This run uses the ASAP7 PDK with modified .lib files. The gates' delay, capacitance and power values were changed, so the results differ from those of the original ASAP7. The other PDK files (.lef, .gds, wire RC) are unchanged.

`config.mk`:
```
export PLATFORM = asap7
export DESIGN_NAME = pkt_key_arbiter
export DESIGN_NICKNAME = d
export VERILOG_FILES = /design/src/rtl/pkt_arb_pkg.sv /design/src/rtl/pkt_rr_picker.sv /design/src/rtl/pkt_key_arbiter.sv
export SDC_FILE = /design/constraint.sdc
export NUM_CORES = 1
export LEC_CHECK = 0
export BUFFER_PORTS_ARGS = -buffer_cell BUFx2_ASAP7_75t_R
export CORE_UTILIZATION = 25
export CORNER = WC
export CTS_CLUSTER_SIZE = 25
export DETAILED_ROUTE_END_ITERATION = 8
export HOLD_SLACK_MARGIN = 2.0
export PLACE_DENSITY = 0.61
export SETUP_SLACK_MARGIN = 20.0
export SYNTH_ARGS = -nofsm -noshare
export SYNTH_HDL_FRONTEND = slang
export SYNTH_SLANG_ARGS = --single-unit
export TNS_END_PERCENT = 20
export WC_NLDM_LIB_FILES = /design/modified/asap7sc7p5t_AO_RVT_SS_nldm_211120.lib /design/modified/asap7sc7p5t_INVBUF_RVT_SS_nldm_220122.lib /design/modified/asap7sc7p5t_OA_RVT_SS_nldm_211120.lib /design/modified/asap7sc7p5t_SIMPLE_RVT_SS_nldm_211120.lib /design/modified/asap7sc7p5t_SEQ_RVT_SS_nldm_220123.lib
```
`constraint.sdc`:
```
# times in ps, capacitances in fF
create_clock -name clk_i -period 510 [get_ports clk_i]
set_input_delay 0 -clock clk_i [delete_from_list [all_inputs] [get_ports clk_i]]
set_output_delay 0 -clock clk_i [all_outputs]
set_load 2 [all_outputs]
```
`src/rtl/pkt_arb_pkg.sv`:
```
// pkt_arb_pkg -- shared types and widths for the PKT key-lookup arbiter.
// Rev 1.0
`default_nettype none

package pkt_arb_pkg;

  localparam int PKT_IDX_W = 32;
  localparam int PKT_LOC_W = 32;

  typedef enum logic [1:0] {
    ST_IDLE  = 2'd0,
    ST_ISSUE = 2'd1,
    ST_WAIT  = 2'd2,
    ST_RESP  = 2'd3
  } pkt_arb_state_e;

endpackage

`default_nettype wire

```
`src/rtl/pkt_rr_picker.sv`:
```
// pkt_rr_picker -- combinational round-robin picker, searches upward from ptr_i with wrap.
// Rev 1.0
`default_nettype none

module pkt_rr_picker #(
  parameter int NUM_REQ = 4,
  parameter int PTR_W   = $clog2(NUM_REQ)
) (
  input  logic [NUM_REQ-1:0] req_i,
  input  logic [PTR_W-1:0]   ptr_i,
  output logic [NUM_REQ-1:0] gnt_o,
  output logic [PTR_W-1:0]   idx_o,
  output logic               any_o
);

  logic found;

  always_comb begin
    gnt_o = '0;
    idx_o = '0;
    found = 1'b0;
    for (int off = 0; off < NUM_REQ; off++) begin
      for (int r = 0; r < NUM_REQ; r++) begin
        if (!found && req_i[r] && (r == (int'(ptr_i) + off) % NUM_REQ)) begin
          found    = 1'b1;
          gnt_o[r] = 1'b1;
          idx_o    = PTR_W'(r);
        end
      end
    end
  end

  assign any_o = |req_i;

endmodule

`default_nettype wire

```
`src/rtl/pkt_key_arbiter.sv`:
```
// pkt_key_arbiter -- round-robin arbiter sequencing PKT key-location lookups with a per-requester key policy.
// Rev 1.0
`default_nettype none

module pkt_key_arbiter
  import pkt_arb_pkg::*;
#(
  parameter int                       NUM_REQ     = 4,
  parameter int                       NUM_KEYS    = 8,
  parameter int                       LOOKUP_LAT  = 2,
  parameter logic [NUM_REQ*NUM_KEYS-1:0] ACCESS_MASK = '1
) (
  input  logic                         clk_i,
  input  logic                         rst_i,
  input  logic [NUM_REQ-1:0]           req_valid_i,
  input  logic [NUM_REQ*PKT_IDX_W-1:0] req_index_i,
  output logic [NUM_REQ-1:0]           req_ready_o,
  output logic [NUM_REQ-1:0]           rsp_valid_o,
  output logic [PKT_LOC_W-1:0]         rsp_loc_o,
  output logic                         rsp_err_o,
  output logic                         pkt_req_o,
  output logic [PKT_IDX_W-1:0]         pkt_key_index_o,
  input  logic [PKT_LOC_W-1:0]         pkt_loc_i,
  output logic                         busy_o
);

  localparam int PTR_W = $clog2(NUM_REQ);
  localparam int CNT_W = (LOOKUP_LAT > 1) ? $clog2(LOOKUP_LAT) : 1;

  pkt_arb_state_e        state_q, state_d;
  logic [PTR_W-1:0]      rr_ptr_q, rr_ptr_d;
  logic [PTR_W-1:0]      win_q, win_d;
  logic [CNT_W-1:0]      cnt_q, cnt_d;
  logic [PKT_IDX_W-1:0]  index_q, index_d;
  logic [PKT_LOC_W-1:0]  loc_q, loc_d;
  logic                  err_q, err_d;

  logic [NUM_REQ-1:0]    pick_gnt;
  logic [PTR_W-1:0]      pick_idx;
  logic                  pick_any;
  logic [PKT_IDX_W-1:0]  sel_index;
  logic                  sel_legal;

  pkt_rr_picker #(
    .NUM_REQ (NUM_REQ),
    .PTR_W   (PTR_W)
  ) u_picker (
    .req_i (req_valid_i),
    .ptr_i (rr_ptr_q),
    .gnt_o (pick_gnt),
    .idx_o (pick_idx),
    .any_o (pick_any)
  );

  // Enumerating every (requester, key) pair gives the full 32-bit range
  // compare for free: an index >= NUM_KEYS never matches and stays illegal.
  always_comb begin
    sel_index = '0;
    sel_legal = 1'b0;
    for (int r = 0; r < NUM_REQ; r++) begin
      if (pick_gnt[r]) sel_index = req_index_i[r*PKT_IDX_W +: PKT_IDX_W];
    end
    for (int r = 0; r < NUM_REQ; r++) begin
      for (int k = 0; k < NUM_KEYS; k++) begin
        if (pick_gnt[r] && (sel_index == PKT_IDX_W'(k))) sel_legal = ACCESS_MASK[r*NUM_KEYS+k];
      end
    end
  end

  always_ff @(posedge clk_i) begin
    if (rst_i) begin
      state_q  <= ST_IDLE;
      rr_ptr_q <= '0;
      win_q    <= '0;
      cnt_q    <= '0;
      index_q  <= '0;
      loc_q    <= '0;
      err_q    <= 1'b0;
    end else begin
      state_q  <= state_d;
      rr_ptr_q <= rr_ptr_d;
      win_q    <= win_d;
      cnt_q    <= cnt_d;
      index_q  <= index_d;
      loc_q    <= loc_d;
      err_q    <= err_d;
    end
  end

  always_comb begin
    state_d  = state_q;
    rr_ptr_d = rr_ptr_q;
    win_d    = win_q;
    cnt_d    = cnt_q;
    index_d  = index_q;
    loc_d    = loc_q;
    err_d    = err_q;
    unique case (state_q)
      ST_IDLE: begin
        if (pick_any) begin
          index_d = sel_index;
          win_d   = pick_idx;
          err_d   = ~sel_legal;
          loc_d   = '0;
          state_d = sel_legal ? ST_ISSUE : ST_RESP;
        end
      end
      ST_ISSUE: begin
        cnt_d   = CNT_W'(LOOKUP_LAT - 1);
        state_d = ST_WAIT;
      end
      ST_WAIT: begin
        if (cnt_q == '0) begin
          loc_d   = pkt_loc_i;
          state_d = ST_RESP;
        end else begin
          cnt_d = cnt_q - CNT_W'(1);
        end
      end
      ST_RESP: begin
        rr_ptr_d = (win_q == PTR_W'(NUM_REQ - 1)) ? '0 : win_q + PTR_W'(1);
        state_d  = ST_IDLE;
      end
      default: state_d = ST_IDLE;
    endcase
  end

  always_comb begin
    req_ready_o = '0;
    rsp_valid_o = '0;
    if (state_q == ST_IDLE && !rst_i) req_ready_o = pick_gnt;
    for (int r = 0; r < NUM_REQ; r++) begin
      rsp_valid_o[r] = (state_q == ST_RESP) && (win_q == PTR_W'(r));
    end
  end

  assign pkt_req_o       = (state_q == ST_ISSUE) || (state_q == ST_WAIT);
  assign pkt_key_index_o = pkt_req_o ? index_q : '0;
  assign rsp_loc_o       = (state_q == ST_RESP) ? loc_q : '0;
  assign rsp_err_o       = (state_q == ST_RESP) && err_q;
  assign busy_o          = (state_q != ST_IDLE);

endmodule

`default_nettype wire

```
`asap7_excerpts/config.mk`:
```
# From asap7/config.mk (excerpt)
# A value set with ?= is a default, which the design's own settings replace.
export DONT_USE_CELLS          = *x1p*_ASAP7* *xp*_ASAP7*
export DONT_USE_CELLS          += SDF* ICG*
export MIN_ROUTING_LAYER       ?= M2
export MIN_CLK_ROUTING_LAYER   ?= M4
export MAX_ROUTING_LAYER       ?= M7
```
`asap7_excerpts/tech.lef`:
```
# From asap7/lef/asap7_tech_1x_201209.lef (excerpt)
LAYER M1
  TYPE ROUTING ;
  DIRECTION VERTICAL ;
  PITCH 0.036 ;
  WIDTH 0.018 ;
END M1
LAYER M2
  TYPE ROUTING ;
  DIRECTION HORIZONTAL ;
  WIDTH 0.018 ;
  PITCH 0.045 0.036 ;
END M2
LAYER M3
  TYPE ROUTING ;
  DIRECTION VERTICAL ;
  PITCH 0.036 ;
  WIDTH 0.018 ;
END M3
LAYER M4
  TYPE ROUTING ;
  DIRECTION HORIZONTAL ;
  PITCH 0.048 ;
  WIDTH 0.024 ;
END M4
LAYER M5
  TYPE ROUTING ;
  DIRECTION VERTICAL ;
  PITCH 0.048 ;
  WIDTH 0.024 ;
END M5
LAYER M6
  TYPE ROUTING ;
  DIRECTION HORIZONTAL ;
  PITCH 0.064 ;
  WIDTH 0.032 ;
END M6
LAYER M7
  TYPE ROUTING ;
  DIRECTION VERTICAL ;
  PITCH 0.064 ;
  WIDTH 0.032 ;
  TYPE ROUTING ;
  DIRECTION VERTICAL ;
END M7
# From asap7/lef/asap7sc7p5t_28_R_1x_220121a.lef (excerpt)
SITE asap7sc7p5t
  CLASS CORE ;
  SIZE 0.054 BY 0.270 ;
END asap7sc7p5t
```
`asap7_excerpts/setRC.tcl`:
```
# From asap7/setRC.tcl (excerpt)
# kohm/um and fF/um, for estimates until the routed wires are extracted.
set_layer_rc -layer M2 -resistance 4.62311E-02 -capacitance 1.84542E-01
set_layer_rc -layer M3 -resistance 3.63251E-02 -capacitance 1.53955E-01
set_layer_rc -layer M4 -resistance 2.03083E-02 -capacitance 1.89434E-01
set_layer_rc -layer M5 -resistance 1.93005E-02 -capacitance 1.71593E-01
set_layer_rc -layer M6 -resistance 1.18619E-02 -capacitance 1.76146E-01
set_layer_rc -layer M7 -resistance 1.25311E-02 -capacitance 1.47030E-01
set_wire_rc -signal -resistance 3.23151E-02 -capacitance 1.73323E-01
set_wire_rc -clock -resistance 5.13971E-02 -capacitance 1.44549E-01
```
`asap7_excerpts/modified/cells.lib`:
```
/* Modified .lib (not the original ASAP7 values) */
/* An excerpt, not the whole library; the values are the modified ones that the flow read. It holds,
   for a selection of cell families, the type with the most total area after synthesis of the first
   run. Some cells of the worst setup path after synthesis of the first run are included. Some of
   that path's arcs have their delay table, with only the index points near the path's slews and
   loads. The other tables are samples, cut to their first index points. Units and nominal
   conditions, the same in each file, are given once. Other cells, attributes and tables are
   omitted. */
/* /design/modified/asap7sc7p5t_AO_RVT_SS_nldm_211120.lib (modified) */
library (asap7sc7p5t_AO_RVT_SS_nldm_211120) {
  delay_model : table_lookup;
  capacitive_load_unit (1,ff);
  leakage_power_unit : "1pW";
  time_unit : "1ps";
  voltage_unit : "1V";
  nom_voltage : 0.63;
  lu_table_template (delay_template_7x7_x1) {
    variable_1 : input_net_transition;
    variable_2 : total_output_net_capacitance;
  }
  cell (AOI21x1_ASAP7_75t_R) {
    area : 0.11664;
    leakage_power () {
      value : 1483.19;
    }
    pin (Y) {
      direction : output;
      function : "(!A1 * !B) + (!A2 * !B)";
      max_capacitance : 23.04;
      timing () {
        related_pin : "A1";
        timing_sense : negative_unate;
        timing_type : combinational;
        cell_rise (delay_template_7x7_x1) {
          index_1 ("5, 10, 20");
          index_2 ("0.36, 0.72, 1.44");
          values ( \
            "9.51516, 11.4571, 15.1963", \
            "10.4544, 12.4105, 16.2038", \
            "12.2319, 14.2835, 18.0968" \
          );
        }
      }
    }
    pin (A1) {
      direction : input;
      capacitance : 1.07063;
    }
    pin (A2) {
      direction : input;
      capacitance : 0.920766;
    }
    pin (B) {
      direction : input;
      capacitance : 1.109;
    }
  }
}
/* /design/modified/asap7sc7p5t_INVBUF_RVT_SS_nldm_220122.lib (modified) */
library (asap7sc7p5t_INVBUF_RVT_SS_nldm_211120) {
  lu_table_template (delay_template_7x7_x1) {
    variable_1 : input_net_transition;
    variable_2 : total_output_net_capacitance;
  }
  cell (BUFx2_ASAP7_75t_R) {
    area : 0.0729;
    leakage_power () {
      value : 886.373;
    }
    pin (Y) {
      direction : output;
      function : "A";
      max_capacitance : 92.16;
    }
    pin (A) {
      direction : input;
      capacitance : 0.471045;
    }
  }
  cell (BUFx6f_ASAP7_75t_R) {
    area : 0.1458;
    pin (Y) {
      direction : output;
      function : "A";
      max_capacitance : 184.32;
      timing () {
        related_pin : "A";
        timing_sense : positive_unate;
        timing_type : combinational;
        cell_fall (delay_template_7x7_x1) {
          index_1 ("5, 10, 20, 40, 80");
          index_2 ("2.88, 5.76, 11.52, 23.04");
          values ( \
            "22.966, 26.2803, 31.8004, 41.6002", \
            "24.8186, 28.0702, 33.5423, 43.347", \
            "28.232, 31.5487, 37.0813, 46.8766", \
            "34.975, 38.3143, 43.818, 53.5783", \
            "44.9043, 48.4946, 54.3267, 64.3121" \
          );
        }
      }
    }
    pin (A) {
      direction : input;
      capacitance : 1.04089;
    }
  }
  cell (INVx1_ASAP7_75t_R) {
    area : 0.04374;
    leakage_power () {
      value : 318.221;
    }
    pin (Y) {
      direction : output;
      function : "!A";
      max_capacitance : 46.08;
      timing () {
        related_pin : "A";
        timing_sense : negative_unate;
        timing_type : combinational;
        cell_fall (delay_template_7x7_x1) {
          index_1 ("40, 80");
          index_2 ("1.44, 2.88");
          values ( \
            "25.6515, 34.7974", \
            "35.1578, 47.9903" \
          );
        }
      }
    }
    pin (A) {
      direction : input;
      capacitance : 0.567191;
    }
  }
}
/* /design/modified/asap7sc7p5t_OA_RVT_SS_nldm_211120.lib (modified) */
library (asap7sc7p5t_OA_RVT_SS_nldm_211120) {
  lu_table_template (delay_template_7x7_x1) {
    variable_1 : input_net_transition;
    variable_2 : total_output_net_capacitance;
  }
  power_lut_template (power_template_7x7_x1) {
    variable_1 : input_transition_time;
    variable_2 : total_output_net_capacitance;
  }
  cell (OA211x2_ASAP7_75t_R) {
    area : 0.11664;
    leakage_power () {
      value : 1279.49;
    }
    pin (Y) {
      direction : output;
      function : "(A1 * B * C) + (A2 * B * C)";
      max_capacitance : 92.16;
      timing () {
        related_pin : "A1";
        timing_sense : positive_unate;
        timing_type : combinational;
        cell_fall (delay_template_7x7_x1) {
          index_1 ("40, 80");
          index_2 ("1.44, 2.88");
          values ( \
            "60.8681, 67.3977", \
            "70.5834, 77.1757" \
          );
        }
      }
      internal_power () {
        related_pin : "C";
        when : "(!A1 * A2 * B)";
        rise_power (power_template_7x7_x1) {
          index_1 ("5, 10, 20");
          index_2 ("1.44, 2.88, 5.76");
          values ( \
            "0.186023, 0.190898, 0.197829", \
            "0.185149, 0.190038, 0.197033", \
            "0.183608, 0.188886, 0.195783" \
          );
        }
      }
    }
    pin (A1) {
      direction : input;
      capacitance : 0.511345;
    }
    pin (A2) {
      direction : input;
      capacitance : 0.543985;
    }
    pin (B) {
      direction : input;
      capacitance : 0.412384;
    }
    pin (C) {
      direction : input;
      capacitance : 0.423926;
    }
  }
}
/* /design/modified/asap7sc7p5t_SIMPLE_RVT_SS_nldm_211120.lib (modified) */
library (asap7sc7p5t_SIMPLE_RVT_SS_nldm_211120) {
  lu_table_template (delay_template_7x7_x1) {
    variable_1 : input_net_transition;
    variable_2 : total_output_net_capacitance;
  }
  power_lut_template (power_template_7x7_x1) {
    variable_1 : input_transition_time;
    variable_2 : total_output_net_capacitance;
  }
  cell (AND2x2_ASAP7_75t_R) {
    area : 0.08748;
    leakage_power () {
      value : 2010.03;
    }
    pin (Y) {
      direction : output;
      function : "(A * B)";
      max_capacitance : 92.16;
      timing () {
        related_pin : "B";
        timing_sense : positive_unate;
        timing_type : combinational;
        cell_fall (delay_template_7x7_x1) {
          index_1 ("10, 20");
          index_2 ("1.44, 2.88");
          values ( \
            "23.2027, 26.8242", \
            "25.9556, 29.5752" \
          );
        }
      }
    }
    pin (A) {
      direction : input;
      capacitance : 0.599645;
    }
    pin (B) {
      direction : input;
      capacitance : 0.65712;
    }
  }
  cell (MAJx2_ASAP7_75t_R) {
    area : 0.13122;
    leakage_power () {
      value : 2367.77;
    }
    pin (Y) {
      direction : output;
      function : "(A * B) + (A * C) + (B * C)";
      max_capacitance : 92.16;
      timing () {
        related_pin : "A";
        timing_sense : positive_unate;
        timing_type : combinational;
        cell_rise (delay_template_7x7_x1) {
          index_1 ("5, 10, 20");
          index_2 ("1.44, 2.88");
          values ( \
            "28.539, 33.8396", \
            "29.9119, 35.1977", \
            "32.7892, 38.0634" \
          );
        }
      }
    }
    pin (A) {
      direction : input;
      capacitance : 0.622586;
    }
    pin (B) {
      direction : input;
      capacitance : 1.17178;
    }
    pin (C) {
      direction : input;
      capacitance : 0.988536;
    }
  }
  cell (NAND2x1_ASAP7_75t_R) {
    area : 0.08748;
    leakage_power () {
      value : 540.547;
    }
    pin (Y) {
      direction : output;
      function : "(!A) + (!B)";
      max_capacitance : 46.08;
      timing () {
        related_pin : "A";
        timing_sense : negative_unate;
        timing_type : combinational;
        cell_rise (delay_template_7x7_x1) {
          index_1 ("5, 10, 20");
          index_2 ("0.72, 1.44, 2.88");
          values ( \
            "17.3606, 22.8654, 33.6431", \
            "19.2676, 24.8196, 35.6421", \
            "23.3705, 28.8889, 39.7117" \
          );
        }
      }
    }
    pin (A) {
      direction : input;
      capacitance : 1.14687;
    }
    pin (B) {
      direction : input;
      capacitance : 1.14631;
    }
  }
  cell (NOR2x1_ASAP7_75t_R) {
    area : 0.08748;
    leakage_power () {
      value : 676.265;
    }
    pin (Y) {
      direction : output;
      function : "(!A * !B)";
      max_capacitance : 46.08;
      timing () {
        related_pin : "A";
        timing_sense : negative_unate;
        timing_type : combinational;
        cell_rise (delay_template_7x7_x1) {
          index_1 ("5, 10, 20");
          index_2 ("0.72, 1.44, 2.88");
          values ( \
            "17.7098, 23.6154, 35.2977", \
            "19.7825, 25.732, 37.4623", \
            "23.3708, 29.3647, 41.1664" \
          );
        }
      }
      internal_power () {
        related_pin : "B";
        rise_power (power_template_7x7_x1) {
          index_1 ("5, 10, 20");
          index_2 ("0.72, 1.44");
          values ( \
            "0.132507, 0.134435", \
            "0.128954, 0.131267", \
            "0.126088, 0.12797" \
          );
        }
      }
    }
    pin (A) {
      direction : input;
      capacitance : 1.25047;
    }
    pin (B) {
      direction : input;
      capacitance : 1.27102;
    }
  }
  cell (OR3x1_ASAP7_75t_R) {
    area : 0.08748;
    leakage_power () {
      value : 985.427;
    }
    pin (Y) {
      direction : output;
      function : "(A) + (B) + (C)";
      max_capacitance : 46.08;
    }
    pin (A) {
      direction : input;
      capacitance : 0.549179;
    }
    pin (B) {
      direction : input;
      capacitance : 0.510903;
    }
    pin (C) {
      direction : input;
      capacitance : 0.511424;
    }
  }
  cell (OR4x1_ASAP7_75t_R) {
    area : 0.10206;
    pin (Y) {
      direction : output;
      function : "(A) + (B) + (C) + (D)";
      max_capacitance : 46.08;
      timing () {
        related_pin : "B";
        timing_sense : positive_unate;
        timing_type : combinational;
        cell_fall (delay_template_7x7_x1) {
          index_1 ("10, 20, 40");
          index_2 ("0.72, 1.44");
          values ( \
            "46.291, 51.6618", \
            "47.8092, 53.1848", \
            "51.2094, 56.5746" \
          );
        }
      }
      timing () {
        related_pin : "D";
        timing_sense : positive_unate;
        timing_type : combinational;
        cell_fall (delay_template_7x7_x1) {
          index_1 ("5, 10, 20");
          index_2 ("0.72, 1.44, 2.88");
          values ( \
            "48.3498, 53.7016, 62.3149", \
            "49.2236, 54.5868, 63.1703", \
            "50.7492, 56.1195, 64.7003" \
          );
        }
      }
    }
    pin (A) {
      direction : input;
      capacitance : 0.553988;
    }
    pin (B) {
      direction : input;
      capacitance : 0.50988;
    }
    pin (C) {
      direction : input;
      capacitance : 0.505853;
    }
    pin (D) {
      direction : input;
      capacitance : 0.524946;
    }
  }
  cell (XNOR2x2_ASAP7_75t_R) {
    area : 0.16038;
    leakage_power () {
      value : 1410.38;
    }
    pin (Y) {
      direction : output;
      function : "(A * B) + (!A * !B)";
      max_capacitance : 92.16;
      timing () {
        related_pin : "A";
        timing_sense : positive_unate;
        timing_type : combinational;
        when : "B";
        cell_rise (delay_template_7x7_x1) {
          index_1 ("5, 10, 20");
          index_2 ("1.44, 2.88, 5.76");
          values ( \
            "26.103, 30.9203, 39.2438", \
            "27.1863, 32.0053, 40.3296", \
            "29.3214, 34.1315, 42.4584" \
          );
        }
      }
    }
    pin (A) {
      direction : input;
      capacitance : 0.947301;
    }
    pin (B) {
      direction : input;
      capacitance : 0.901731;
    }
  }
}
/* /design/modified/asap7sc7p5t_SEQ_RVT_SS_nldm_220123.lib (modified) */
library (asap7sc7p5t_SEQ_RVT_SS_nldm_220123) {
  lu_table_template (delay_template_7x7) {
    variable_1 : input_net_transition;
    variable_2 : total_output_net_capacitance;
  }
  power_lut_template (passive_power_template_7x1) {
    variable_1 : input_transition_time;
  }
  cell (DFFHQNx1_ASAP7_75t_R) {
    area : 0.2916;
    leakage_power () {
      value : 1825.98;
    }
    pin (QN) {
      direction : output;
      function : "IQN";
      max_capacitance : 46.08;
      timing () {
        related_pin : "CLK";
        timing_sense : non_unate;
        timing_type : rising_edge;
        cell_rise (delay_template_7x7) {
          index_1 ("5, 10, 20");
          index_2 ("1.44, 2.88, 5.76");
          values ( \
            "78.0654, 90.8277, 112.361", \
            "79.9032, 92.6716, 114.201", \
            "83.652, 96.4156, 117.954" \
          );
        }
      }
    }
    pin (CLK) {
      direction : input;
      capacitance : 0.509167;
      internal_power () {
        when : "(!D * !QN)";
        fall_power (passive_power_template_7x1) {
          index_1 ("5, 10");
          values ( \
            "0.347503, 0.345883" \
          );
        }
      }
    }
    pin (D) {
      direction : input;
      capacitance : 0.598188;
    }
    ff (IQN,IQNN) {
      clocked_on : "CLK";
      next_state : "!D";
    }
  }
}
```
(results with the modified .lib)
---- Use of the excerpt's cells after synthesis of the first run ----
instances and area
  cell type                      number  total area (um2)
  DFFHQNx1                       72      20.995
  OA211x2                        56      6.532
  NOR2x1                         68      5.949
  NAND2x1                        62      5.424
  AOI21x1                        36      4.199
  OR3x1                          38      3.324
  BUFx2                          45      3.280
  AND2x2                         30      2.624
  OR4x1                          18      1.837
  BUFx6f                         6       0.875
  INVx1                          11      0.481
  XNOR2x2                        2       0.321
  MAJx2                          1       0.131
  types not in the excerpt (20)  82      10.673
  total                          527     66.645

---- Cell delays on the worst setup path before layout of the first run ----
No wires, ideal clock.
launch
  kind .................................... flip-flop to flip-flop
  clock arrival at the launching flip-flop .. 0.0 ps
arc by arc
  cell type  arc        edge in and out  input slew (ps)  load (fF)  cell delay (ps)
  DFFHQNx1   CLK -> QN  rise -> rise     0.0              3.82       96.0
  INVx1      A -> Y     rise -> fall     72.7             2.07       38.8
  OA211x2    A1 -> Y    fall -> fall     41.3             1.04       59.4
  BUFx6f     A -> Y     fall -> fall     24.0             6.11       33.2
  BUFx6f     A -> Y     fall -> fall     17.4             5.52       30.4
  AND2x2     B -> Y     fall -> fall     16.3             0.52       22.6
  OR4x1      D -> Y     fall -> fall     8.6              1.05       51.5
  OR4x1      B -> Y     fall -> fall     22.1             0.51       46.6
  OR4x1      B -> Y     fall -> fall     17.2             1.16       50.6
  OA211x2    A2 -> Y    fall -> fall     23.0             0.59       53.2
end of the path
  data arrival time ....................... 482.3 ps
  required time ........................... 498.9 ps
  slack ................................... 16.7 ps

(results with the modified .lib)
==> summary.txt, run 1 <==
Run status
  • Outcome: finished with violations
  • Violated checks: negative setup slack

Floorplanning
  • Die W: 18.3 µm
  • Die area: 336 µm²
  • Core area: 263 µm²
  • Die Y: 18.3 µm
  • I/O pin count: 241
  • Row cnt: 60
  • Initial Util: 0.253

Placement
  • Final Wtd Congestion: 0.575
  • Dpl cells: 874
  • # port buffers: 240
  • Post-DP HPWL: 1680 µm

Layout
  • Most frequent cells in the layout: BUFx2 (395), DFFHQNx1 (72), NOR2x1 (68), NAND2x1 (62), OA211x2 (56)
  • # nets final: 1103
  • Most common cell after layout, fill and taps aside: BUFx2
  • ANT cells: 0
  • Final Non-Filler Cells: 1062
  • Synthesis-to-finish area growth: 53.8%
  • Multi-input gate area: 40.5 µm²
  • Share of post-route cells with drive strength above 1: 0.633
  • Reg area: 21.0 µm²
  • # fillers: 1264

GRT
  • First-pass GRT wire length: 3560 µm
  • Overflow left after global routing: 0
  • Vias in the first global route: 6632
  • All-Layer GR Usage: 0.0837
  • Largest net degree at the start of global routing: 64

Clock tree
  • CTS root buffer: BUFx4
  • H-tree levels: 3
  • TritonCTS Buffers: 9
  • Clock slew at reported path FFs: 45 ps
  • Clk buf depth: 2
  • Worst-Skew Late Latency: 95 ps
  • CTS tree: built
  • Clock Sinks: 72

Pwr
  • Peak supply drop: 0.00171 V
  • Seq pwr share: 0.294
  • Power Dens Cells: 4230 nW/µm²
  • P_sw: 0.159 mW
  • Leak Pwr: 751 nW
  • Clock Power Share: 0.267
  • Internal power: 0.274 mW
  • Logic gate share of total power: 0.438
  • Total power: 0.433 mW
  • Switching share of power: 0.366

Routing
  • Via count: 7047
  • M4 wire length: 337 µm
  • Number of nets with antenna violations after routing: 0
  • Drt first pass iters: 4
  • M3 Wirelength: 1040 µm
  • Vias per inst: 6.64
  • DR iter-0 viols: 136
  • M2 Wirelength: 867 µm
  • Highest metal used: M5
  • Wire per inst: 2.24 µm
  • DRC violations left: 0
  • Final WL: 2380 µm

Setup path
  • Cell family with most CP delay: compound AO/OA/AOI/OAI gates
  • Ordered cell list for the critical path: BUFx3, OAI21x1, OA211x2, BUFx6f, AO222x2, OR5x1, OR4x1, OA211x2
  • Slowest Stage Delay on Critical Path: 97 ps
  • R2R Path Start: rr_ptr_q[1]
  • Most numerous cell on the critical path: OA211x2
  • Crit path buf inv count: 2
  • Setup crit end kind: register
  • Max FO, Critical Path: 23
  • Slowest CP cell: DFFHQNx1
  • Class of the most critical setup path: register to register
  • Startpoint types: register
  • Data arrival, critical path: 611 ps
  • CP startpoint: rr_ptr_q[1]
  • Data required time of the worst path: 599 ps

Synth
  • Syn_area_per_cell: 0.126 µm²
  • Simple-gate area share of the yosys netlist: 0.318
  • Post-synthesis xor/xnor area fraction: 0.00481
  • Ys Warns: 1
  • Mapped Cells: 527
  • Area contributors post-synth: DFFHQNx1 (32%), OA211x2 (9.8%), NOR2x1 (8.9%)
  • Share of the synthesized area in the top cell type: 0.315
  • Ys async rst share: 0
  • Largest family of logic cells by synthesized area: simple AND/OR/NAND/NOR gates
  • Complex-gate fraction of the synthesized area: 0.280
  • Area leader, netlist: DFFHQNx1
  • Flops & latches, synth: 72
  • Distinct cells, synth: 33
  • Mapped Nets: 693
  • Most common flop cell mapped by yosys: DFFHQNx1
  • Register area share after synthesis: 0.315
  • Adder-cell area share of the yosys netlist: 0.00197
  • Syn Std Cell Area: 66.6 µm²

Timing
  • Setup violations, final: 1
  • Final worst path period need: 522 ps
  • Worst clock skew: 7.20 ps
  • Worst Max-Slew Pin Slew: 239 ps
  • RSZ-0062 raised after global routing: true
  • Fin crit share: 1.02
  • Headroom to the max-slew limit: 0.253
  • Max Slew Vio Count: 0
  • Fmax: 1.92 GHz
  • Worst setup margin: -11.8 ps
  • Final Hold Viols: 0

Hold path
  • Hold crit path type: primary input to register
  • Hold Crit Start: pkt_loc_i[11]

Run
  • Max-cap viol count: 0
## metrics by stage
| stage | TNS [ps] | setup WS (ps) | hold slack [ps] | instance area, µm² | util |
|---|---|---|---|---|---|
| after floorplan | 0 | 25.1 | 14.3 | 66.7 | - |
| after global placement | -12.1 | -12.1 | 32.0 | 87.2 | 0.331 |
| after detailed placement | -18.9 | -16.1 | 32.1 | 87.2 | 0.331 |
| after CTS | -2.21 | -2.21 | 2.03 | 101 | 0.385 |
| after global routing | -23.7 | -18.9 | 2.20 | 103 | 0.389 |
| final | -11.8 | -11.8 | 7.23 | 103 | 0.389 |
## path summary, 6_finish.rpt
check,depth (start not counted),slack (ps),to
setup / recovery,8,-12,err_q
hold / removal,6,7,loc_q[11]
setup reg to reg,8,-12,err_q
hold reg to reg,2,97,loc_q[13]
## cell type report
type	instances	share of cell area
Clock buffer	10	0.0132
Tap cell	120	0.0341
Clock inverter	6	0.00882
Multi-Input combinational cell	389	0.395
Timing Repair Buffer	453	0.338
Sequential cell	72	0.205
Inverter	12	0.00555
## Yosys cell counts, drive strengths merged, types with 2 or more instances
master / count
OA21: 9
NAND2: 62
OR5: 5
AO21: 17
AOI21: 36
AO221: 3
AND2: 30
OA211: 56
OR3: 38
AO222: 17
OA31: 3
NOR2: 69
INV: 12
AO22: 6
AND3: 5
AOI211: 2
XNOR2: 2
OR4: 19
BUF: 56
DFFHQN: 72
NOR3: 3
## worst reg2reg max path: stages (launching register included)
cell and delay, ps:
DFFHQNx1 97, BUFx3 35, OAI21x1 15, OA211x2 83
BUFx6f 53, AO222x2 62, OR5x1 61, OR4x1 56
OA211x2 55
## cell families after synthesis
kind of cell,count (synthesis)
buffers and inverters,68
AOI/OAI and AO/OA,151
xor gates and xnor gates,2
adders and majority gates,1
and+or+nand+nor,233
DFF,72
## registers in the layout, summed over array words and instances, names as in the netlist
signal    flops
cnt_q         1
err_q         1
loc_q        32
index_q      32
state_q       2
rr_ptr_q      2
win_q         2
## routing by layer
metal | global-route usage | vias to the layer above
M3 | 0.152 | 579
M4 | 0.0438 | 133
M1 | - | 2717
M2 | 0.188 | 3618
M5 | 0.0298 | 0
M6 | 0 | 0
M7 | 0 | -
## power groups by stage
stage / registers (mW) / clock network [mW] / logic, mW
after CTS: 0.128 / 0.118 / 0.186
final: 0.128 / 0.116 / 0.190
after detailed placement: 0.132 / 0 / 0.162
after floorplan: 0.130 / 0 / 0.115
after global placement: 0.132 / 0 / 0.163
after global routing: 0.128 / 0.123 / 0.198
## repair_timing
item	CTS	global route
hold buffers	146	11
pin swaps	8	2
endpoints found under the setup margin	3	37
endpoints found under the hold margin	52	11
cloned	3	0
resized for setup	4	2
setup buffers	8	4
Power figures use the tool's default switching activity.
==> run 2: changes to the inputs <==
--- a/config.mk
+++ b/config.mk
@@ -10,8 +10,9 @@
 export CORNER = WC
 export CTS_CLUSTER_SIZE = 25
 export DETAILED_ROUTE_END_ITERATION = 8
+export GPL_TIMING_DRIVEN = 0
 export HOLD_SLACK_MARGIN = 2.0
-export PLACE_DENSITY = 0.61
+export PLACE_DENSITY = 0.6
 export SETUP_SLACK_MARGIN = 20.0
 export SYNTH_ARGS = -nofsm -noshare
 export SYNTH_HDL_FRONTEND = slang
(results with the modified .lib)
==> summary.txt, run 2 (synthesized netlist as in run 1, its figures left out) <==
Setup path
  • Data required time of the worst path: 601 ps (+2 ps)
  • Data arrival, critical path: 604 ps (-6 ps)
  • Setup crit end kind: register
  • Flop-to-flop setup slack: -3 ps (+8 ps)
  • Startpoint types: register
  • Class of the most critical setup path: register to register
  • Max FO, Critical Path: 6 (-74%)

Routing
  • Final WL: 2370 µm (-0.42%)
  • Wire per inst: 2.23 µm (-0.23%)
  • Vias per inst: 6.55 (-1.3%)
  • Via count: 6945 (-1.4%)
  • DRC violations left: 0 (unchanged)
  • Number of nets with antenna violations after routing: 0 (unchanged)
  • Drt first pass iters: 4 (unchanged)
  • DR iter-0 viols: 135 (-0.74%)

Layout
  • Biggest regs: index_q (32), loc_q (32)
  • Most common cell after layout, fill and taps aside: BUFx2
  • ANT cells: 0 (unchanged)
  • Share of post-route cells with drive strength above 1: 0.631 (-0.00185)
  • Most frequent cells in the layout: BUFx2 (430), DFFHQNx1 (72), NOR2x1 (68), NAND2x1 (62), OA211x2 (56)
  • Synthesis-to-finish area growth: 53.1%
  • # nets final: 1101 (-0.18%)
  • Final design utilization: 0.387 (-0.00199)
  • Fin area: 102 µm² (-0.51%)
  • Final Non-Filler Cells: 1060 (-0.19%)

Pwr
  • P_sw: 0.155 mW (-2.4%)
  • Peak supply drop: 0.00189 V (+10%)
  • Internal power: 0.286 mW (+4.4%)
  • Power Dens Cells: 4330 nW/µm² (+2.5%)
  • Seq pwr share: 0.288 (-0.006)
  • Switching share of power: 0.350 (-0.0155)
  • Total power: 0.442 mW (+1.9%)
  • Leak Pwr: 745 nW (-0.83%)
  • Logic gate share of total power: 0.417 (-0.021)
  • Clock Power Share: 0.294 (+0.027)

Timing
  • RSZ-0062 raised after global routing: true
  • Final worst path period need: 513 ps (-8.43 ps)
  • Worst clock skew: 6.42 ps (-0.774 ps)
  • Worst setup margin: -3.37 ps (+8.43 ps)
  • Fin crit share: 1.01 (-0.0165)
  • Fmax: 1.95 GHz (+1.6%)
  • Final Hold Viols: 0 (unchanged)
  • Worst Max-Slew Pin Slew: 139 ps (-100 ps)
  • Setup violations, final: 1 (unchanged)
  • Max Slew Vio Count: 0 (unchanged)
  • Hold slack: 6.96 ps (-0.265 ps)
  • Headroom to the max-slew limit: 0.566 (+0.313)

Placement
  • Post-DP HPWL: 1850 µm (+10%)
  • Placed Area: 87.4 µm² (+0.22%)
  • # port buffers: 236 (-1.7%)
  • Final Wtd Congestion: 0.557 (-3.2%)
  • Dpl cells: 883 (+1.0%)

GRT
  • Vias in the first global route: 6758 (+1.9%)
  • Overflow left after global routing: 0 (unchanged)
  • First-pass GRT wire length: 3570 µm (+0.39%)
  • Largest net degree at the start of global routing: 14 (-78%)
  • All-Layer GR Usage: 0.0842 (+0.000494)

Run status
  • Violated checks: negative setup slack
  • Outcome: finished with violations

Floorplanning
  • I/O pin count: 241 (unchanged)
  • Die W: 18.3 µm (unchanged)
  • Die Y: 18.3 µm (unchanged)
  • Core area: 263 µm² (unchanged)
  • Row cnt: 60 (unchanged)
  • Die area: 336 µm² (unchanged)
  • Initial Util: 0.253 (unchanged)

Clock tree
  • TritonCTS Buffers: 9 (unchanged)
  • H-tree levels: 3 (unchanged)
  • Clk buf depth: 2 (unchanged)
  • Worst-Skew Late Latency: 93 ps (about the same)
  • CTS tree: built
  • CTS root buffer: BUFx4
  • Clock slew at reported path FFs: 42 ps (-3 ps)
  • Clock Sinks: 72 (unchanged)

Run
  • Max-cap viol count: 0 (unchanged)

Hold path
  • Hold crit path type: primary input to register
==> run 2: changes by cell type in the layout (fill, tap and decap cells not counted), moves of 2 or more <==
| cell | previous run | this run |
|---|---|---|
| BUFx2 | 395 | 430 |
| BUFx3 | 43 | 8 |
| BUFx6f | 13 | 7 |
| BUFx4f | 2 | 7 |
| BUFx12f | 0 | 2 |
| OA21x2 | 11 | 9 |
==> run 2: path summary, 6_finish.rpt <==
check | from | endpoint | depth (start not counted)
worst min register to register | loc_q[26] | loc_q[26] | 2
worst max register to register | rr_ptr_q[0] | err_q | 9
worst max-delay path | rr_ptr_q[0] | err_q | 9
worst min-delay path | req_index_i[29] | index_q[29] | 4
==> run 2: area by class of cell <==
| type | instances | area [µm²] |
|---|---|---|
| fillers | 1388 | 161 |
| multi-input cells | 387 | 40.3 |
| repair buffers | 397 | 29.0 |
| flip-flops and latches | 72 | 21.0 |
| plain buffers | 56 | 5.26 |
| well taps | 120 | 3.50 |
| clock buffers | 12 | 1.94 |
| inverters | 12 | 0.554 |
| clock inverters | 4 | 0.437 |
==> run 2: metrics by stage <==
step | TNS [ps] | setup WS [ps]
global route | -21.7 | -18.0
CTS | -6.60 | -6.60
global placement | -22.0 | -17.8
detailed placement | -14.3 | -14.0
floorplan | 0 | 25.1
finish | -3.37 | -3.37
==> run 2: critical path, stage by stage (launching register included) <==
cell and delay (ps):
DFFHQNx1 119, INVx2 29, OA211x2 61, BUFx6f 36
BUFx12f 28, AO21x1 23, OR4x1 49, OR5x1 52
OR4x1 56, OA211x2 55
==> run 2: power groups by stage <==
stage | sequential (mW) | clock [mW] | combinational (mW)
2_1_floorplan | 0.130 | 0 | 0.115
3_3_place_gp | 0.132 | 0 | 0.160
3_5_place_dp | 0.132 | 0 | 0.160
4_1_cts | 0.127 | 0.131 | 0.184
5_1_grt | 0.128 | 0.135 | 0.192
6_report | 0.127 | 0.130 | 0.184
==> run 2: repair_timing <==
item                                    4_1_cts  5_1_grt
pin swaps                                     6        1
endpoints found under the setup margin       18       24
setup buffers                                 1        0
gates cloned                                  2        0
resized for setup                            14        5
hold buffers                                154        4
hold endpoints to repair                     55        4
==> run 2: metal layers <==
| metal | vias up | global-route usage | routed length, µm |
|---|---|---|---|
| M7 | - | 0 | 0 |
| M6 | 0 | 0 | 0 |
| M5 | 2 | 0.0347 | 144 |
| M4 | 146 | 0.0385 | 287 |
| M3 | 495 | 0.150 | 1020 |
| M2 | 3593 | 0.193 | 912 |
| M1 | 2709 | - | - |
==> run 3: changes to the inputs <==
--- a/config.mk
+++ b/config.mk
@@ -5,14 +5,16 @@
 export SDC_FILE = /design/constraint.sdc
 export NUM_CORES = 1
 export LEC_CHECK = 0
+export ABC_AREA = 1
 export BUFFER_PORTS_ARGS = -buffer_cell BUFx2_ASAP7_75t_R
-export CORE_UTILIZATION = 25
+export CORE_UTILIZATION = 27
 export CORNER = WC
+export CTS_CLUSTER_DIAMETER = 5
 export CTS_CLUSTER_SIZE = 25
 export DETAILED_ROUTE_END_ITERATION = 8
 export GPL_TIMING_DRIVEN = 0
 export HOLD_SLACK_MARGIN = 2.0
-export PLACE_DENSITY = 0.6
+export PLACE_DENSITY = 0.61
 export SETUP_SLACK_MARGIN = 20.0
 export SYNTH_ARGS = -nofsm -noshare
 export SYNTH_HDL_FRONTEND = slang
(results with the modified .lib)
==> summary.txt, run 3 <==
Placement
  • Final Wtd Congestion: 0.525 (-5.7%)
  • Placed Area: 96.5 µm² (+10%)
  • Post-DP HPWL: 1930 µm (+4.4%)
  • Dpl cells: 984 (+11%)
  • # port buffers: 238 (+0.85%)

Clock tree
  • Clock slew at reported path FFs: 39 ps (-2 ps)
  • Clock Sinks: 72 (unchanged)
  • CTS root buffer: BUFx4
  • H-tree levels: 3 (unchanged)
  • Worst-Skew Late Latency: 92 ps (-2 ps)
  • Clk buf depth: 2 (unchanged)
  • CTS tree: built
  • TritonCTS Buffers: 9 (unchanged)

Hold path
  • Hold crit path type: primary input to register
  • Hold Crit Start: rst_i

Synth
  • Register area share after synthesis: 0.278 (-0.0375)
  • Distinct cells, synth: 34 (+3.0%)
  • Mapped Nets: 790 (+14%)
  • Count leader, synth: INVx1
  • Share of the synthesized area in the top cell type: 0.278 (-0.0375)
  • Area leader, netlist: DFFHQNx1
  • Area contributors post-synth: DFFHQNx1 (28%), AND2x2 (9.3%), OAI21x1 (9.1%)
  • Mapped Cells: 624 (+18%)
  • Ys async rst share: 0 (unchanged)
  • Flops & latches, synth: 72 (unchanged)
  • Syn Std Cell Area: 75.6 µm² (+13%)
  • Top cells by count, synth: INVx1 (85), AND2x2 (80), DFFHQNx1 (72)
  • Most common flop cell mapped by yosys: DFFHQNx1
  • Syn_area_per_cell: 0.121 µm² (-4.1%)
  • Ys Warns: 1 (unchanged)

Routing
  • DR iter-0 viols: 110 (-19%)
  • Number of nets with antenna violations after routing: 0 (unchanged)
  • Final WL: 2830 µm (+19%)
  • M2 Wirelength: 1000 µm (+10%)
  • Vias per inst: 6.22 (-5.0%)
  • DRC violations left: 0 (unchanged)
  • Via count: 8470 (+22%)
  • M4 wire length: 244 µm (-15%)
  • Drt first pass iters: 4 (unchanged)
  • Wire per inst: 2.08 µm (-7.0%)
  • M3 Wirelength: 1360 µm (+33%)

GRT
  • Vias in the first global route: 7663 (+13%)
  • First-pass GRT wire length: 3810 µm (+6.6%)
  • Overflow left after global routing: 0 (unchanged)
  • Largest net degree at the start of global routing: 14 (unchanged)
  • All-Layer GR Usage: 0.0863 (+0.00208)

Layout
  • Final design utilization: 0.462 (+0.0745)
  • Fin area: 127 µm² (+24%)
  • ANT cells: 0 (unchanged)
  • Most common cell after layout, fill and taps aside: BUFx2
  • Most frequent cells in the layout: BUFx2 (595), INVx1 (85), AND2x2 (80), DFFHQNx1 (72)
  • Share of post-route cells with drive strength above 1: 0.653 (+0.0221)
  • Synthesis-to-finish area growth: 67.8%
  • Biggest regs: index_q (32), loc_q (32)
  • # nets final: 1400 (+27%)
  • Final Non-Filler Cells: 1361 (+28%)

Setup path
  • Slowest Stage Delay on Critical Path: 90 ps (-29 ps)
  • Slowest CP cell: DFFHQNx1
  • Worst-case reg-to-reg path depth: 18 (+9)
  • Class of the most critical setup path: register to register
  • Crit path buf inv count: 4 (+1)
  • Ordered cell list for the critical path: BUFx12, INVx8, AND2x2, AOI21x1, AND4x2, AND4x2, AND4x2, AND3x1, BUFx6f, BUFx12f, OAI21x1, AND3x2, AND2x4, AND2x4, AND2x4, AND2x4, AND2x4, AOI21x1
  • R2R Path Start: rr_ptr_q[0]
  • Cell family with most CP delay: simple AND/OR/NAND/NOR gates
  • Most numerous cell on the critical path: AND2x4
  • Data required time of the worst path: 580 ps (-21 ps)
  • Data arrival, critical path: 687 ps (+83 ps)
  • CP Capture Point: err_q
  • Flop-to-flop setup slack: -107 ps (-103 ps)
  • Reg2reg end: err_q
  • Levels on crit path: 18 (+9)
  • Startpoint types: register
  • CP startpoint: rr_ptr_q[0]
  • Setup crit end kind: register
  • Max FO, Critical Path: 7 (+1)

Timing
  • Final Hold Viols: 0 (unchanged)
  • Headroom to the max-slew limit: 0.601 (+0.0352)
  • Setup TNS: -961 ps (-958 ps)
  • RSZ-0062 raised after global routing: true
  • Fin crit share: 1.21 (+0.203)
  • Max Slew Vio Count: 0 (unchanged)
  • Fmax: 1.62 GHz (-17%)
  • Worst clock skew: 5.86 ps (-0.565 ps)
  • Worst setup margin: -107 ps (-103 ps)
  • Final worst path period need: 617 ps (+103 ps)
  • Setup violations, final: 26 (+25)
  • Worst Max-Slew Pin Slew: 128 ps (-11.3 ps)

Run status
  • Violated checks: negative setup slack
  • Outcome: finished with violations

Floorplanning
  • I/O pin count: 241 (unchanged)
  • Core area: 275 µm² (+4.4%)
  • Die area: 351 µm² (+4.5%)
  • Die Y: 18.7 µm (+2.2%)
  • Die W: 18.7 µm (+2.2%)
  • Initial Util: 0.275 (+0.0221)
  • Row cnt: 61 (+1.7%)

Pwr
  • Power Dens Cells: 3820 nW/µm² (-12%)
  • Leak Pwr: 1070 nW (+43%)
  • Peak supply drop: 0.00201 V (+6.5%)

Run
  • Max-cap viol count: 0 (unchanged)
[run 3: logic make-up (layout without fill, tap and decap cells)]
| family | count (synthesis) | after routing | share of synthesized area |
|---|---|---|---|
| simple gates | 196 | 196 | 0.248 |
| fa+ha+maj | 1 | 1 | 0.00173 |
| compound gates | 212 | 212 | 0.339 |
| flops | 72 | 72 | 0.278 |
| xor+xnor | 1 | 1 | 0.00212 |
| buf+inv | 142 | 757 | 0.131 |
[run 3: metrics by stage]
step | power (mW) | hold WS [ps] | setup slack (ps)
5_1_grt | 0.501 | 4.64 | -122
6_report | 0.485 | 6.29 | -107
4_1_cts | 0.464 | -44.8 | -103
3_5_place_dp | 0.333 | 42.4 | -109
2_1_floorplan | 0.282 | 10.9 | -71.9
3_3_place_gp | 0.333 | 42.5 | -114
[run 3: power breakdown]
| part | switching [mW] | internal, mW | leakage [nW] | total (mW) |
|---|---|---|---|---|
| Sequential | 0.00729 | 0.116 | 114 | 0.123 |
| Combinational | 0.117 | 0.148 | 941 | 0.266 |
| Clock | 0.0565 | 0.0394 | 12.8 | 0.0959 |
| Total | 0.180 | 0.304 | 1070 | 0.485 |
[run 3: final cells by class]
type,count,area (µm²)
repair buffers,599,44.7
clock buffers,10,1.06
plain buffers,54,6.81
flip-flops and latches,72,21.0
fillers,1307,148
inverters,88,4.10
multi-input cells,410,44.9
well taps,122,3.56
clock inverters,6,0.802
[run 3: worst min-delay path by stage]
stage | slack, ps | depth (start not counted) | end
final | 6 | 5 | rr_ptr_q[0]
after CTS | -45 | 4 | index_q[1]
after floorplan | 11 | 2 | index_q[0]
after global placement | 42 | 3 | index_q[1]
after detailed placement | 42 | 3 | index_q[1]
after global routing | 5 | 6 | index_q[24]
[run 3: worst min-delay path, stage by stage]
cell	delay [ps]
BUFx2	18
BUFx2	31
INVx1	20
OA21x2	29
OA21x2	25
[run 3: timing repair]
action / in CTS / in global routing
resized for setup: 38 / 5
endpoints found under the setup margin: 40 / 40
hold buffers: 206 / 125
cloned: 6 / 0
hold endpoints to repair: 69 / 32
setup buffers: 16 / 8
pin swaps: 36 / 31
[run 3: layer usage]
metal  part of all wire  vias up  GRT usage
M1                    -     3345          -
M2                 0.36     4325      0.189
M3                 0.48      594      0.173
M4                0.086      206     0.0233
M5                0.078        0     0.0363
M6                    0        0          0
M7                    0        -          0
